==> config.mk <==
export PLATFORM = ihp-sg13g2
export DESIGN_NAME = kp_row_drive_flat
export DESIGN_NICKNAME = d
export VERILOG_FILES = /design/src/rtl/kp_row_drive_if.sv /design/src/rtl/kp_row_drive.sv /design/src/flat_wrapper.sv
export SDC_FILE = /design/constraint.sdc
export NUM_CORES = 1
export LEC_CHECK = 0
export ABC_AREA = 1
export BUFFER_PORTS_ARGS = -buffer_cell sg13g2_buf_4
export CAP_MARGIN = 30
export CORE_MARGIN = 20
export CORE_UTILIZATION = 50
export DETAILED_ROUTE_END_ITERATION = 8
export PLACE_DENSITY = 0.7
export SETUP_SLACK_MARGIN = 0.3
export SLEW_MARGIN = 20
export SYNTH_ARGS = -nofsm -noshare
export SYNTH_HDL_FRONTEND = slang
export SYNTH_SLANG_ARGS = --single-unit
==> constraint.sdc <==
create_clock -name clk -period 2 [get_ports clk]
set_input_delay 0.1 -clock clk [delete_from_list [all_inputs] [get_ports clk]]
set_output_delay 0.1 -clock clk [all_outputs]
set_load 0.1 [all_outputs]
==> src/rtl/kp_row_drive_if.sv <==
// Keypad pad and key-event signal bundle for kp_row_drive.
// master: row-drive controller side; slave: pads/consumer side.
interface kp_row_drive_if;
  logic [3:0] k_i;
  logic [3:0] k_o;
  logic [3:0] key;
  logic       key_vld;
  logic       key_dn;

  modport master (
    input  k_i,
    output k_o,
    output key,
    output key_vld,
    output key_dn
  );

  modport slave (
    output k_i,
    input  k_o,
    input  key,
    input  key_vld,
    input  key_dn
  );
endinterface

==> src/rtl/kp_row_drive.sv <==
// 4x4 keypad row-drive scanner: strobes rows active-low, debounces columns, emits key code + strobe.
// Optional auto-repeat while a key is held: define KP_ROW_DRIVE_REPEAT_EN.
module kp_row_drive #(
  parameter int unsigned SCAN_DIV       = 1000,
  parameter int unsigned DEBOUNCE_SCANS = 4,
  parameter int unsigned REPEAT_DWELLS  = 256
) (
  input  logic          clk,
  input  logic          rst_n,
  kp_row_drive_if.master kp
);

  localparam int unsigned CNT_W = $clog2(SCAN_DIV);
  localparam int unsigned DEB_W = $clog2(DEBOUNCE_SCANS + 1);
`ifdef KP_ROW_DRIVE_REPEAT_EN
  localparam int unsigned REP_W = $clog2(REPEAT_DWELLS + 1);
`endif

  if (SCAN_DIV < 2 || DEBOUNCE_SCANS < 1 || REPEAT_DWELLS < 1) begin : g_param_check
    $error("kp_row_drive: illegal parameter value");
  end

  typedef enum logic [1:0] {
    ST_SCAN     = 2'd0,
    ST_DEBOUNCE = 2'd1,
    ST_HELD     = 2'd2
  } state_e;

  function automatic logic [3:0] row_drive(input logic [1:0] row);
    return ~(4'b0001 << row);
  endfunction

  state_e           state_q, state_d;
  logic [CNT_W-1:0] cnt_q;
  logic [1:0]       row_q, row_d;
  logic [3:0]       k_o_q, k_o_d;
  logic [3:0]       cand_q, cand_d;
  logic [DEB_W-1:0] match_q, match_d;
  logic [DEB_W-1:0] rel_q, rel_d;
  logic [3:0]       key_q, key_d;
  logic             key_vld_q, key_vld_d;
  logic             key_dn_q, key_dn_d;
`ifdef KP_ROW_DRIVE_REPEAT_EN
  logic [REP_W-1:0] rep_q, rep_d;
`endif

  logic [3:0] sync1_q, ks_q;
  logic       sample_c;
  logic       hit_c;
  logic [1:0] col_c;
  logic [3:0] code_c;

  // Two-flop synchronizer on the asynchronous column pads (idle = pulled high)
  always_ff @(posedge clk or negedge rst_n) begin
    if (!rst_n) begin
      sync1_q <= 4'hF;
      ks_q    <= 4'hF;
    end else begin
      sync1_q <= kp.k_i;
      ks_q    <= sync1_q;
    end
  end

  // Dwell counter: the last count of each dwell is the sample cycle
  assign sample_c = (cnt_q == CNT_W'(SCAN_DIV - 1));

  always_ff @(posedge clk or negedge rst_n) begin
    if (!rst_n) begin
      cnt_q <= '0;
    end else if (sample_c) begin
      cnt_q <= '0;
    end else begin
      cnt_q <= cnt_q + CNT_W'(1);
    end
  end

  // Highest active-low column wins
  always_comb begin
    hit_c = 1'b1;
    col_c = 2'd0;
    if (!ks_q[3]) begin
      col_c = 2'd3;
    end else if (!ks_q[2]) begin
      col_c = 2'd2;
    end else if (!ks_q[1]) begin
      col_c = 2'd1;
    end else if (!ks_q[0]) begin
      col_c = 2'd0;
    end else begin
      hit_c = 1'b0;
    end
  end

  assign code_c = {row_q, col_c};

  always_comb begin
    state_d   = state_q;
    row_d     = row_q;
    k_o_d     = k_o_q;
    cand_d    = cand_q;
    match_d   = match_q;
    rel_d     = rel_q;
    key_d     = key_q;
    key_vld_d = 1'b0;
    key_dn_d  = key_dn_q;
`ifdef KP_ROW_DRIVE_REPEAT_EN
    rep_d     = rep_q;
`endif

    unique case (state_q)
      ST_SCAN: begin
        if (sample_c) begin
          if (!hit_c) begin
            row_d = row_q + 2'd1;
            k_o_d = row_drive(row_q + 2'd1);
          end else begin
            cand_d  = code_c;
            match_d = DEB_W'(1);
            if (DEBOUNCE_SCANS == 1) begin
              key_d     = code_c;
              key_vld_d = 1'b1;
              key_dn_d  = 1'b1;
              rel_d     = '0;
`ifdef KP_ROW_DRIVE_REPEAT_EN
              rep_d     = '0;
`endif
              state_d   = ST_HELD;
            end else begin
              state_d = ST_DEBOUNCE;
            end
          end
        end
      end

      ST_DEBOUNCE: begin
        if (sample_c) begin
          if (hit_c && (code_c == cand_q)) begin
            if ((match_q + DEB_W'(1)) == DEB_W'(DEBOUNCE_SCANS)) begin
              key_d     = cand_q;
              key_vld_d = 1'b1;
              key_dn_d  = 1'b1;
              rel_d     = '0;
`ifdef KP_ROW_DRIVE_REPEAT_EN
              rep_d     = '0;
`endif
              state_d   = ST_HELD;
            end else begin
              match_d = match_q + DEB_W'(1);
            end
          end else begin
            match_d = '0;
            row_d   = row_q + 2'd1;
            k_o_d   = row_drive(row_q + 2'd1);
            state_d = ST_SCAN;
          end
        end
      end

      ST_HELD: begin
        if (sample_c) begin
          if (!hit_c) begin
`ifdef KP_ROW_DRIVE_REPEAT_EN
            rep_d = '0;
`endif
            if ((rel_q + DEB_W'(1)) == DEB_W'(DEBOUNCE_SCANS)) begin
              rel_d    = '0;
              match_d  = '0;
              key_dn_d = 1'b0;
              row_d    = row_q + 2'd1;
              k_o_d    = row_drive(row_q + 2'd1);
              state_d  = ST_SCAN;
            end else begin
              rel_d = rel_q + DEB_W'(1);
            end
          end else begin
            // Any key in the frozen row (even a different one) keeps the hold alive
            rel_d = '0;
`ifdef KP_ROW_DRIVE_REPEAT_EN
            if ((rep_q + REP_W'(1)) == REP_W'(REPEAT_DWELLS)) begin
              rep_d     = '0;
              key_vld_d = 1'b1;
            end else begin
              rep_d = rep_q + REP_W'(1);
            end
`endif
          end
        end
      end

      default: begin
        state_d = ST_SCAN;
      end
    endcase
  end

  always_ff @(posedge clk or negedge rst_n) begin
    if (!rst_n) begin
      state_q   <= ST_SCAN;
      row_q     <= 2'd0;
      k_o_q     <= 4'b1110;
      cand_q    <= 4'h0;
      match_q   <= '0;
      rel_q     <= '0;
      key_q     <= 4'h0;
      key_vld_q <= 1'b0;
      key_dn_q  <= 1'b0;
`ifdef KP_ROW_DRIVE_REPEAT_EN
      rep_q     <= '0;
`endif
    end else begin
      state_q   <= state_d;
      row_q     <= row_d;
      k_o_q     <= k_o_d;
      cand_q    <= cand_d;
      match_q   <= match_d;
      rel_q     <= rel_d;
      key_q     <= key_d;
      key_vld_q <= key_vld_d;
      key_dn_q  <= key_dn_d;
`ifdef KP_ROW_DRIVE_REPEAT_EN
      rep_q     <= rep_d;
`endif
    end
  end

  assign kp.k_o     = k_o_q;
  assign kp.key     = key_q;
  assign kp.key_vld = key_vld_q;
  assign kp.key_dn  = key_dn_q;

endmodule
==> src/flat_wrapper.sv <==
// flat-port wrapper written by rule: the top's interface ports become plain ports
module kp_row_drive_flat 
#(
  parameter int unsigned SCAN_DIV       = 1000,
  parameter int unsigned DEBOUNCE_SCANS = 4,
  parameter int unsigned REPEAT_DWELLS  = 256
)
  (clk, rst_n, kp_k_i, kp_k_o, kp_key, kp_key_vld, kp_key_dn);
  kp_row_drive_if kp_i ();
  input  logic clk;
  input  logic rst_n;
  input wire logic [$bits(kp_i.k_i)-1:0] kp_k_i;
  output wire logic [$bits(kp_i.k_o)-1:0] kp_k_o;
  output wire logic [$bits(kp_i.key)-1:0] kp_key;
  output wire logic [$bits(kp_i.key_vld)-1:0] kp_key_vld;
  output wire logic [$bits(kp_i.key_dn)-1:0] kp_key_dn;
  assign kp_i.k_i = kp_k_i;
  assign kp_k_o = kp_i.k_o;
  assign kp_key = kp_i.key;
  assign kp_key_vld = kp_i.key_vld;
  assign kp_key_dn = kp_i.key_dn;
  kp_row_drive #(.SCAN_DIV(SCAN_DIV), .DEBOUNCE_SCANS(DEBOUNCE_SCANS), .REPEAT_DWELLS(REPEAT_DWELLS)) u_core (.clk(clk), .rst_n(rst_n), .kp(kp_i));
endmodule
After elaboration in Yosys (flattened, before gate mapping):

Index checks and enable logic that the tools add are counted.

* register bits: 42
* bits in latches: 0
* memory bits (writable): 0
* ROM bits: 0
* input bits: 6
* output and inout bits: 10
* word-level logic and storage cells: 107
* memories kept: 0

* $add $sub $neg: 4
* multipliers: 0
* div/mod/pow operators: 0
* $lt $le $gt $ge: 0
* eq/ne operators: 18
* shift operators: 1
* multiplexer cells: 60
* bitwise gates (word level): 1
* reductions and logical operators: 11

Operators by type and width (number)
* $mux W3: 14
* $mux W2: 17
* $mux W4: 7
* $reduce_and A8 Y1: 2
* $mux W1: 15
* $ne A2 B1 Y1 const B: 7
* $reduce_and A7 Y1: 2
* $pmux W2 S3: 2
* $pmux W4 S3: 1
* $add A10 B1 Y10 const B: 1
* $eq A10 B10 Y1 const B: 1
* $mux W10: 1
* $pmux W3 S3: 1
* $add A3 B1 Y3 const B: 2
* $eq A3 B3 Y1 const B: 2
* $ne A2 B2 Y1 const B: 3
* $ne A3 B3 Y1 const B: 2
* $pmux W3 S2: 1
* $reduce_and A5 Y1: 1
* $eq A4 B4 Y1: 1
* $not A4 Y4: 1
* $reduce_and A4 Y1: 1
* $shl A1 B2 Y4 const A: 1
* $reduce_and A3 Y1: 1
* 8 further kinds: 8

Longest topological paths before layout:

Gate-level depths: netlist of run 1.

* depth after elaboration: 8
* depth in mapped cells: 11

Worst setup path after synthesis of run 1:

OpenSTA, ideal clock, no wires.

* kind: register to register
* start point: reg u_core.state_q[0]
* end point: reg u_core.key_q[0], in the netlist u_core.kp.key[0]
* setup time: 0.125 ns
* arrival: 0.968 ns
* data required time: 1.875 ns
* path slack: 0.906 ns
* cell stages (with the launch flop): 11
* path through: dfrbpq_1 > inv_4 > nor2_2 > inv_2 > nor2_2 > nand3_1 > nor2_2 > nand2_2 > nor2_2 > nor2_1 > a21oi_1

* word-level cells in the longest chain between the ends: 2

RTL lines
* from (decl): RTL line kp_row_drive.sv:33 `state_e state_q, state_d;`
* from (signal assigned): RTL line kp_row_drive.sv:211 `state_q <= state_d;`
* $eq A2 B1 Y1: RTL line kp_row_drive.sv:110 `unique case (state_q)`
* $reduce_and A4 Y1 (no source line)
* to (signal assigned): RTL line kp_row_drive.sv:217 `key_q <= key_d;`
* to (decl): RTL line kp_row_drive.sv:40 `logic [3:0] key_q, key_d;`

No other way between the ends.
A chain may end at the register's enable or synchronous reset.

Worst setup path in the final report of run 1:

* start point: reg u_core.state_q[0]
* end point: reg u_core.key_q[1], in the netlist u_core.kp.key[1]

Same word-level chain as after synthesis.

==> impl_metrics.json, run 1 <==
{
  "grtUsagemetal2_pct": 12.19,
  "wl_per_cell_um": 18.39,
  "syn_avg_cell_area_sq_um": 15.53,
  "drtIter0Drc": 61,
  "coreArea_sq_mm": 0.007105,
  "crit_required_ns": 2.10,
  "syn-cell-area_sq_mm": 0.003696,
  "die-width_um": 126.0,
  "fmax_mhz": 724.9,
  "slew_headroom_pct": 91.28,
  "synth_xor_area_share_pct": 4.713,
  "diodes": 0,
  "fillCellCount": 392,
  "dp_cells": 260,
  "grt_max_degree": 9,
  "finalCriticalPeriod_ns": 1.379,
  "synth.net_count": 244,
  "ys_seq_elements": 42,
  "first_pass_iters": 4,
  "cts_buffers": 9,
  "min_period_over_period_pct": 68.97,
  "synth_top_area_share_pct": 55.67,
  "insertion_delay_ns": 0.22,
  "gp_congestion": 0.4732,
  "port_buffers": 15,
  "yosysWarnings": 1,
  "drv_cap": 0,
  "start_util_pct": 52.02,
  "final_nets": 281,
  "grt_pass1_wl_mm": 8.546,
  "worst_path_most_repeated_cell": "nor2_2",
  "hpwl_mm": 3.951,
  "power_leakage_uw": 0.2000,
  "clock_skew_ns": 0.002723,
  "grt_setup_unrepaired": "no",
  "use_metal3_pct": 7.616,
  "clk_pin_slew_ns": 0.04,
  "vdd_drop_max_uv": 11340,
  "routed_wl_mm": 5.130,
  "via_per_inst": 5.423,
  "num_vias": 1513,
  "syn2layout_area_growth_pct": 13.01,
  "yosys.area_share.simple_pct": 29.95,
  "drive_gt1_share_pct": 15.41,
  "cts_tree": "done",
  "drv_fanout": 0,
  "report.final.slew_viol_count": 0,
  "dieArea_sq_mm": 0.01587,
  "synthCells": 238,
  "worst-path-buf-inv": 3,
  "hp-class": "primary input to asynchronous set/reset pin",
  "final_cell_mix": "57 x nand2_1, 42 x dfrbpq_1, 36 x inv_1",
  "die_h_um": 126.0,
  "status": "finished, final reports clean",
  "drcViolationCount": 0,
  "hold_viol_final": 0,
  "layout_commonest_cell": "nand2_1",
  "seq_area_sq_mm": 0.002058,
  "slowest_delay_ns": 0.26,
  "clockBufferDepth": 2,
  "crit_family": "simple AND/OR/NAND/NOR gates",
  "worstPathArrival_ns": 1.48,
  "ys_types": 20,
  "busiest_layer": "Metal2",
  "start_kind": "flip-flop",
  "grt_usage_pct": 4.808,
  "tap_cells": 0,
  "cts_root_buffer": "buf_4",
  "overflow": 0,
  "power_density_mw_per_mm2": 362.6,
  "synth-compound-area-share_pct": 3.927,
  "rows": 22,
  "metal4_usage_pct": 0,
  "yosysSeqAreaShare_pct": 55.67,
  "final_cell_count_no_fill": 279,
  "antenna_found_initial": 0,
  "antenna_left": 0,
  "h-tree-depth": 3,
  "path_max_fanout": 8,
  "cts.sinks": 42,
  "multiInputGateArea_sq_mm": 0.001426,
  "yosysTopAreaCell": "dfrbpq_1",
  "muxShareOfSynthArea_pct": 0,
  "grt_pass1_vias": 1564,
  "hold-worst-slack_ns": 0.07325,
  "slowest_stage": "dfrbpq_1",
  "ios": 16,
  "critPathKind": "flip-flop to flip-flop",
  "setup_viol": 0,
  "tns_ns": 0,
  "tightestPinTransition_ns": 0.2186,
  "synth_comb_area_leader": "simple AND/OR/NAND/NOR gates",
  "ys_top_cells_by_area": "dfrbpq_1 56%, nand2_1 11%, nor2_1 6.1%",
  "cp-end-kind": "flip-flop",
  "cp_cell_sequence": "inv_4 -> nor2_2 -> inv_2 -> nor2_2 -> nand3_1 -> nor2_2 -> nand2_2 -> nor2_2 -> buf_1 -> nor2_1 -> a21oi_1",
  "timing.reg2reg.setup_slack_ns": 0.62
}
[registers in the layout, summed over array words and instances, names as in the netlist]
| register | cells |
|---|---|
| u_core.cnt_q | 10 |
| u_core.cand_q | 4 |
| u_core.kp.k_o | 4 |
| u_core.kp.key | 4 |
| u_core.ks_q | 4 |
| u_core.sync1_q | 4 |
| u_core.match_q | 3 |
| u_core.rel_q | 3 |
| u_core.row_q | 2 |
| u_core.state_q | 2 |
| u_core.kp.key_dn | 1 |
| u_core.kp.key_vld | 1 |
[kinds of logic (layout without fill, tap and decap cells)]
group,count (synthesis),after routing
AO/OA/AOI/OAI,16,16
buffers and inverters,34,75
AND/OR/NAND/NOR,134,134
XOR/XNOR,12,12
flip-flops,42,42
[synth_stat cells]
cell type and instances:
inv_2 2, inv_4 1, nand2_2 7, or2_1 1
nor3_1 8, a21oi_1 9, nor4_2 1, nor3_2 2
xnor2_1 8, nand3_1 15, nand2_1 57, o21ai_1 7
nor2_2 6, dfrbpq_1 42, nor2_1 31, and2_1 2
inv_1 30, xor2_1 4, nor2b_1 4, buf_8 1
[path summary, 6_finish.rpt]
kind | cells past startpoint | to | startpoint
setup / recovery | 11 | u_core.kp.key[1] | u_core.state_q[0]
hold / removal | 1 | u_core.kp.key[2] | rst_n
setup reg to reg | 11 | u_core.kp.key[1] | u_core.state_q[0]
hold reg to reg | 0 | u_core.ks_q[0] | u_core.sync1_q[0]
max in group asynchronous | 3 | u_core.cnt_q[2] | rst_n
min in group clk | 0 | u_core.ks_q[0] | u_core.sync1_q[0]
[metrics by stage]
stage / area (sq um) / setup slack [ns] / util (%) / power [uW]
finish: 4177 / 0.6205 / 58.78 / 1514
global route: 4177 / 0.4991 / 58.78 / 1560
CTS: 4177 / 0.6308 / 58.78 / 1528
detailed placement: 3948 / 0.6461 / 55.57 / 1169
global placement: 3948 / 0.6497 / 55.57 / 1168
floorplan: 3696 / 0.9062 / - / 1150
[per-layer routing]
metal	wire (um)	vias to the layer above	share of wire, %
Metal5	0	-	0
Metal4	57	0	1.1
Metal3	2252	23	44
Metal2	2820	641	55
Metal1	-	849	-
[area by class of cell]
cell class / instances / area share (%)
clock buffer: 9 / 3.128
timing repair buffer: 27 / 8.167
sequential: 42 / 49.26
inverter: 33 / 4.518
clock inverter: 6 / 0.7819
multi-input combinational: 162 / 34.14
[what timing repair did]
| action | CTS | global route |
|---|---|---|
| resized for setup | 0 | 0 |
| hold endpoints to repair | 4 | 0 |
| setup buffers | 0 | 0 |
| hold buffers | 4 | 0 |
[report_power, final]
group / total (uW) / switching [uW] / internal (uW)
logic: 30.9 / 17.3 / 13.6
registers: 1130 / 1.87 / 1130
clock network: 354 / 180 / 174
Note: power is estimated with default switching activity, not from simulation.
==> run 2: changes to the inputs <==
PLACE_DENSITY = 0.73   (was 0.7)
clock period = 1.1 ns   (was 2 ns; I/O delays follow)
==> run 2 against run 1 <==
The flow now finishes with violations (setup timing). Clock skew is 0.0032 ns higher. Via count is 22% higher. Non-clock buffer count is 60 higher. Combinational power is 120% higher. Design area is 22% higher. Sequential share of layout area is 8.5 points lower. Utilization is 13 points higher. Maximum frequency is 12% higher. Clock-buffer cell count is 1 higher. Worst setup slack worse by 0.75 ns. Total power is 86% higher. Routed wire length is 42% higher. Largest cell class unchanged. Largest power group unchanged.
==> impl_metrics.json, run 2 (same netlist as run 1, synthesis figures left out) <==
{
  "status": "finished, violations left",
  "violations": "setup timing",
  "final_cell_area_sq_mm": 0.005082,
  "worst_slack_ns": -0.1264,
  "grt_pass1_vias": 1790,
  "cts_tree": "done",
  "h-tree-depth": 3,
  "clock_skew_ns": 0.005903,
  "wl_metal3_mm": 2.820,
  "regMostFlops": "u_core.cnt_q",
  "tns_ns": -1.893,
  "path_max_fanout": 5,
  "worstPathArrival_ns": 1.34,
  "clockBufferDepth": 2,
  "timing.reg2reg.setup_slack_ns": -0.13,
  "grt_max_degree": 9,
  "grt_setup_unrepaired": "yes",
  "syn2layout_area_growth_pct": 37.51,
  "antenna_left": 0,
  "cts_buffers": 9,
  "start_kind": "flip-flop",
  "fmax_mhz": 815.4,
  "cts_root_buffer": "buf_4",
  "slew_headroom_pct": 90.38,
  "setup_viol": 23,
  "diodes": 0,
  "gp_congestion": 0.4810,
  "drcViolationCount": 0,
  "insertion_delay_ns": 0.23,
  "die_h_um": 126.0,
  "clk_pin_slew_ns": 0.05,
  "drv_fanout": 0,
  "start_util_pct": 52.02,
  "drv_cap": 0,
  "worst_path_most_repeated_cell": "nand2_2",
  "report.final.slew_viol_count": 0,
  "crit_required_ns": 1.22,
  "metal4_length_um": 373,
  "wl_per_cell_um": 21.37,
  "slowest_stage": "dfrbpq_1",
  "r2r_start": "u_core.cnt_q[5]",
  "drive_gt1_share_pct": 37.06,
  "critPathKind": "flip-flop to flip-flop",
  "power_density_mw_per_mm2": 553.7,
  "coreArea_sq_mm": 0.007105,
  "overflow": 0,
  "largest_register_ffs": 10,
  "cp-end-kind": "flip-flop",
  "port_buffers": 15,
  "ff2ff_path_depth": 10,
  "antenna_found_initial": 0,
  "tightestPinTransition_ns": 0.2411,
  "layout_commonest_cell": "buf_1",
  "num_vias": 1848,
  "dieArea_sq_mm": 0.01587,
  "first_pass_iters": 4,
  "hp-class": "primary input to asynchronous set/reset pin",
  "rr_endpoint": "u_core.match_q[2]",
  "tap_cells": 0,
  "drtIter0Drc": 74,
  "finalCriticalPeriod_ns": 1.226,
  "postPlaceCellArea_sq_mm": 0.004242,
  "via_per_inst": 5.435,
  "fillCellCount": 302,
  "worst-path-buf-inv": 1,
  "crit_family": "simple AND/OR/NAND/NOR gates",
  "power_leakage_uw": 0.1678,
  "grt_pass1_wl_mm": 10.59,
  "cts.sinks": 42,
  "slowest_delay_ns": 0.21,
  "final_cell_mix": "52 x buf_1, 35 x nand2_1, 34 x dfrbpq_1",
  "metal2_length_mm": 4.072,
  "ios": 16,
  "vdd_drop_max_uv": 7697,
  "cp_cell_sequence": "nand2_2 -> nor3_2 -> nand2_2 -> buf_8 -> a21oi_2 -> nand2_2 -> nor2_2 -> nand2_2 -> nand2_1 -> nand2_1",
  "die-width_um": 126.0,
  "place_ws_ns": -0.1105,
  "rows": 22,
  "final_nets": 341,
  "hold_viol_final": 0,
  "min_period_over_period_pct": 111.5,
  "final_core_util_pct": 71.53,
  "routed_wl_mm": 7.265,
  "hpwl_mm": 4.238,
  "grt_usage_pct": 6.047
}
[run 2: cell count changes in the layout (fill, tap and decap cells not counted), moves of 8 or more]
cell / change
dfrbpq_1: -8
a21oi_1: -9
a21oi_2: +9
nand2_2: +22
nand2_1: -22
dfrbpq_2: +8
buf_8: +9
buf_1: +44
nor2_1: -16
nor2_2: +16
[run 2: per-layer routing]
metal / part of all wire [%] / vias up / global-route usage (%)
Metal1: - / 978 / -
Metal2: 56 / 815 / 15.60
Metal3: 39 / 55 / 9.126
Metal4: 5.1 / 0 / 0.3293
Metal5: 0 / - / 0
[run 2: cell type report]
| cell class | count | area, sq um | share of cell area, % |
|---|---|---|---|
| multi-input combinational | 162 | 1653 | 32.52 |
| inverter | 33 | 212.3 | 4.177 |
| clock inverter | 6 | 32.66 | 0.6426 |
| timing repair buffer | 87 | 974.3 | 19.17 |
| sequential | 42 | 2072 | 40.77 |
| clock buffer | 10 | 137.9 | 2.713 |
[run 2: how the worst max path moves through the flow]
stage | cells after the start | start | slack, ns | endpoint
after CTS | 10 | u_core.ks_q[2] | -0.02 | u_core.kp.key[1]
final | 10 | u_core.cnt_q[5] | -0.13 | u_core.match_q[2]
after global routing | 10 | u_core.cnt_q[5] | -0.21 | u_core.match_q[2]
after detailed placement | 9 | u_core.ks_q[3] | -0.11 | u_core.kp.k_o[2]
after global placement | 9 | u_core.ks_q[3] | -0.08 | u_core.kp.k_o[1]
after floorplan | 9 | u_core.row_q[1] | 0.02 | u_core.kp.key[0]
[run 2: per-stage QoR]
| step | hold WS, ns | total power, uW | cells |
|---|---|---|---|
| 2_1_floorplan | 0.1058 | 2092 | 238 |
| 3_3_place_gp | 0.1759 | 2130 | 294 |
| 3_5_place_dp | 0.1762 | 2131 | 294 |
| 4_1_cts | 0.02689 | 2815 | 330 |
| 5_1_grt | 0.01590 | 2880 | 340 |
| 6_report | 0.03368 | 2814 | 340 |
[run 2: power by group]
part	internal [uW]	switching, uW	total, uW
sequential	2050	4.06	2060
combinational	30.9	38.4	69.4
clock	327	361	688
[run 2: timing repair]
action | in CTS | in global routing
endpoints found under the setup margin | 30 | 30
hold buffers | 4 | 0
setup buffers | 16 | 10
resized for setup | 44 | 39
pin swaps | 21 | 18
endpoints found under the hold margin | 4 | 0
==> run 3: changes to the inputs <==
CORE_UTILIZATION = 35   (was 50)
PLACE_DENSITY = 0.54   (was 0.73)
==> run 3 against run 2 <==
The flow still finishes with violations (setup timing). Via count shrank 7.6%. Worst hold slack better by 0.010 ns. Non-clock buffer count up 7. Combinational power down 4.9%. Die area is 28% higher. Routed wire length down 16%. Worst setup slack gained 0.12 ns. Clock power is 2% lower. Sequential power about the same. Cell count grew 2.1%. Critical path type unchanged. Critical endpoint is now u_core.kp.key[3].
==> impl_metrics.json, run 3 (same netlist as run 1, synthesis figures left out) <==
{
  "status": "finished, violations left",
  "violations": "setup timing",
  "path_depth": 9,
  "postPlaceCellArea_sq_mm": 0.004351,
  "worst-path-buf-inv": 2,
  "port_buffers": 15,
  "ff2ff_path_depth": 9,
  "ios": 16,
  "routed_wl_mm": 6.070,
  "final_nets": 348,
  "antenna_left": 0,
  "insertion_delay_ns": 0.23,
  "first_pass_iters": 4,
  "slowest_stage": "dfrbpq_2",
  "metal2_length_mm": 3.392,
  "final_core_util_pct": 48.66,
  "clockBufferDepth": 2,
  "cts_root_buffer": "buf_4",
  "overflow": 0,
  "final_cell_mix": "60 x buf_1, 41 x nand2_1, 33 x inv_1, 33 x dfrbpq_1, 25 x buf_4",
  "drv_fanout": 0,
  "tap_cells": 0,
  "grt_pass1_vias": 1784,
  "drcViolationCount": 0,
  "coreArea_sq_mm": 0.01005,
  "timing.reg2reg.setup_slack_ns": -0.006,
  "grt_pass1_wl_mm": 9.842,
  "syn2layout_area_growth_pct": 32.30,
  "worst_slack_ns": -0.005672,
  "metal4_length_um": 46,
  "clk_pin_slew_ns": 0.04,
  "layout_commonest_cell": "buf_1",
  "drv_cap": 0,
  "grt_setup_unrepaired": "yes",
  "cts_tree": "done",
  "crit_required_ns": 1.21,
  "cp_cell_sequence": "nor2_2 -> buf_2 -> xnor2_1 -> nand2_2 -> nor2_2 -> nand2_2 -> nor2_2 -> buf_1 -> o21ai_1",
  "grt_max_degree": 9,
  "hpwl_mm": 4.518,
  "critPathKind": "flip-flop to flip-flop",
  "cts.sinks": 42,
  "tightestPinTransition_ns": 0.2224,
  "fmax_mhz": 904.4,
  "worst_path_most_repeated_cell": "nor2_2",
  "report.final.slew_viol_count": 0,
  "drtIter0Drc": 79,
  "hold_viol_final": 0,
  "min_period_over_period_pct": 100.5,
  "endpoint": "u_core.kp.key[3]",
  "antenna_found_initial": 0,
  "num_vias": 1708,
  "setup_viol": 1,
  "slew_headroom_pct": 91.13,
  "r2r_start": "u_core.ks_q[3]",
  "rows": 26,
  "path_max_fanout": 8,
  "drive_gt1_share_pct": 31.41,
  "worstPathArrival_ns": 1.22,
  "wl_metal3_mm": 2.630,
  "vdd_drop_max_uv": 5266,
  "power_density_mw_per_mm2": 572.2,
  "h-tree-depth": 3,
  "cts_buffers": 9,
  "crit_family": "simple AND/OR/NAND/NOR gates",
  "fillCellCount": 606,
  "cp-startpoint": "u_core.ks_q[3]",
  "power_leakage_uw": 0.3438,
  "regMostFlops": "u_core.cnt_q",
  "finalCriticalPeriod_ns": 1.106,
  "final_cell_area_sq_mm": 0.004890,
  "dieArea_sq_mm": 0.02038,
  "wl_per_cell_um": 17.49,
  "rr_endpoint": "u_core.kp.key[3]",
  "start_kind": "flip-flop",
  "diodes": 0,
  "maxUsedRoutingLayer": "Metal4",
  "hp-class": "primary input to asynchronous set/reset pin",
  "start_util_pct": 36.78,
  "clock_skew_ns": 0.004521,
  "via_per_inst": 4.922,
  "grt_usage_pct": 4.383,
  "gp_congestion": 0.4768,
  "largest_register_ffs": 10,
  "die-width_um": 142.8,
  "die_h_um": 142.8,
  "slowest_delay_ns": 0.20,
  "cp-end-kind": "flip-flop"
}
-- run 3: cell types whose count changed in the layout (fill, tap and decap cells not counted), sizes merged --
cell	delta
buf	+7
-- run 3: report_power, final --
group          switching (uW)  total [uW]  internal, uW
clock                     347         675           327
combinational            35.1        66.0          30.8
sequential               3.76        2060          2050
total                     386        2800          2410
-- run 3: layer usage --
layer   GRT usage, %  up-vias
Metal5             0        -
Metal4             0        0
Metal3         7.138       10
Metal2         10.82      714
Metal1             -      984
-- run 3: timing repair --
action,4_1_cts,5_1_grt
endpoints found under the hold margin,4,0
endpoints found under the setup margin,30,31
setup buffers,14,2
pin swaps,10,8
hold buffers,4,0
gates resized for setup,38,17
-- run 3: cell type report --
class / count / area, sq um / share of cell area, %
repair buffers: 94 / 861.8 / 17.63
inverters: 33 / 194.1 / 3.970
clock buffers: 10 / 137.9 / 2.820
multi-input cells: 162 / 1589 / 32.50
clock inverters: 6 / 32.66 / 0.6679
flip-flops and latches: 42 / 2074 / 42.41
-- run 3: worst min path at each step --
stage,slack (ns),startpoint,end,depth (start not counted)
finish,0.04,rst_n,u_core.state_q[1],1
CTS,0.04,rst_n,u_core.state_q[1],1
global route,0.03,rst_n,u_core.state_q[1],1
detailed placement,0.18,kp_k_i[3],u_core.sync1_q[3],2
global placement,0.18,kp_k_i[3],u_core.sync1_q[3],2
floorplan,0.11,kp_k_i[0],u_core.sync1_q[0],1
-- run 3: through the flow --
step,instances,TNS [ns],setup slack [ns],hold WS [ns],power [uW]
after global routing,347,-1.659,-0.1066,0.02795,2887
after detailed placement,311,-0.4736,-0.08742,0.1772,2134
final,347,-0.005672,-0.005672,0.04386,2798
after floorplan,238,0,0.01779,0.1058,2092
after CTS,345,-0.03726,-0.01821,0.03992,2824
after global placement,311,-0.4036,-0.07077,0.1775,2135
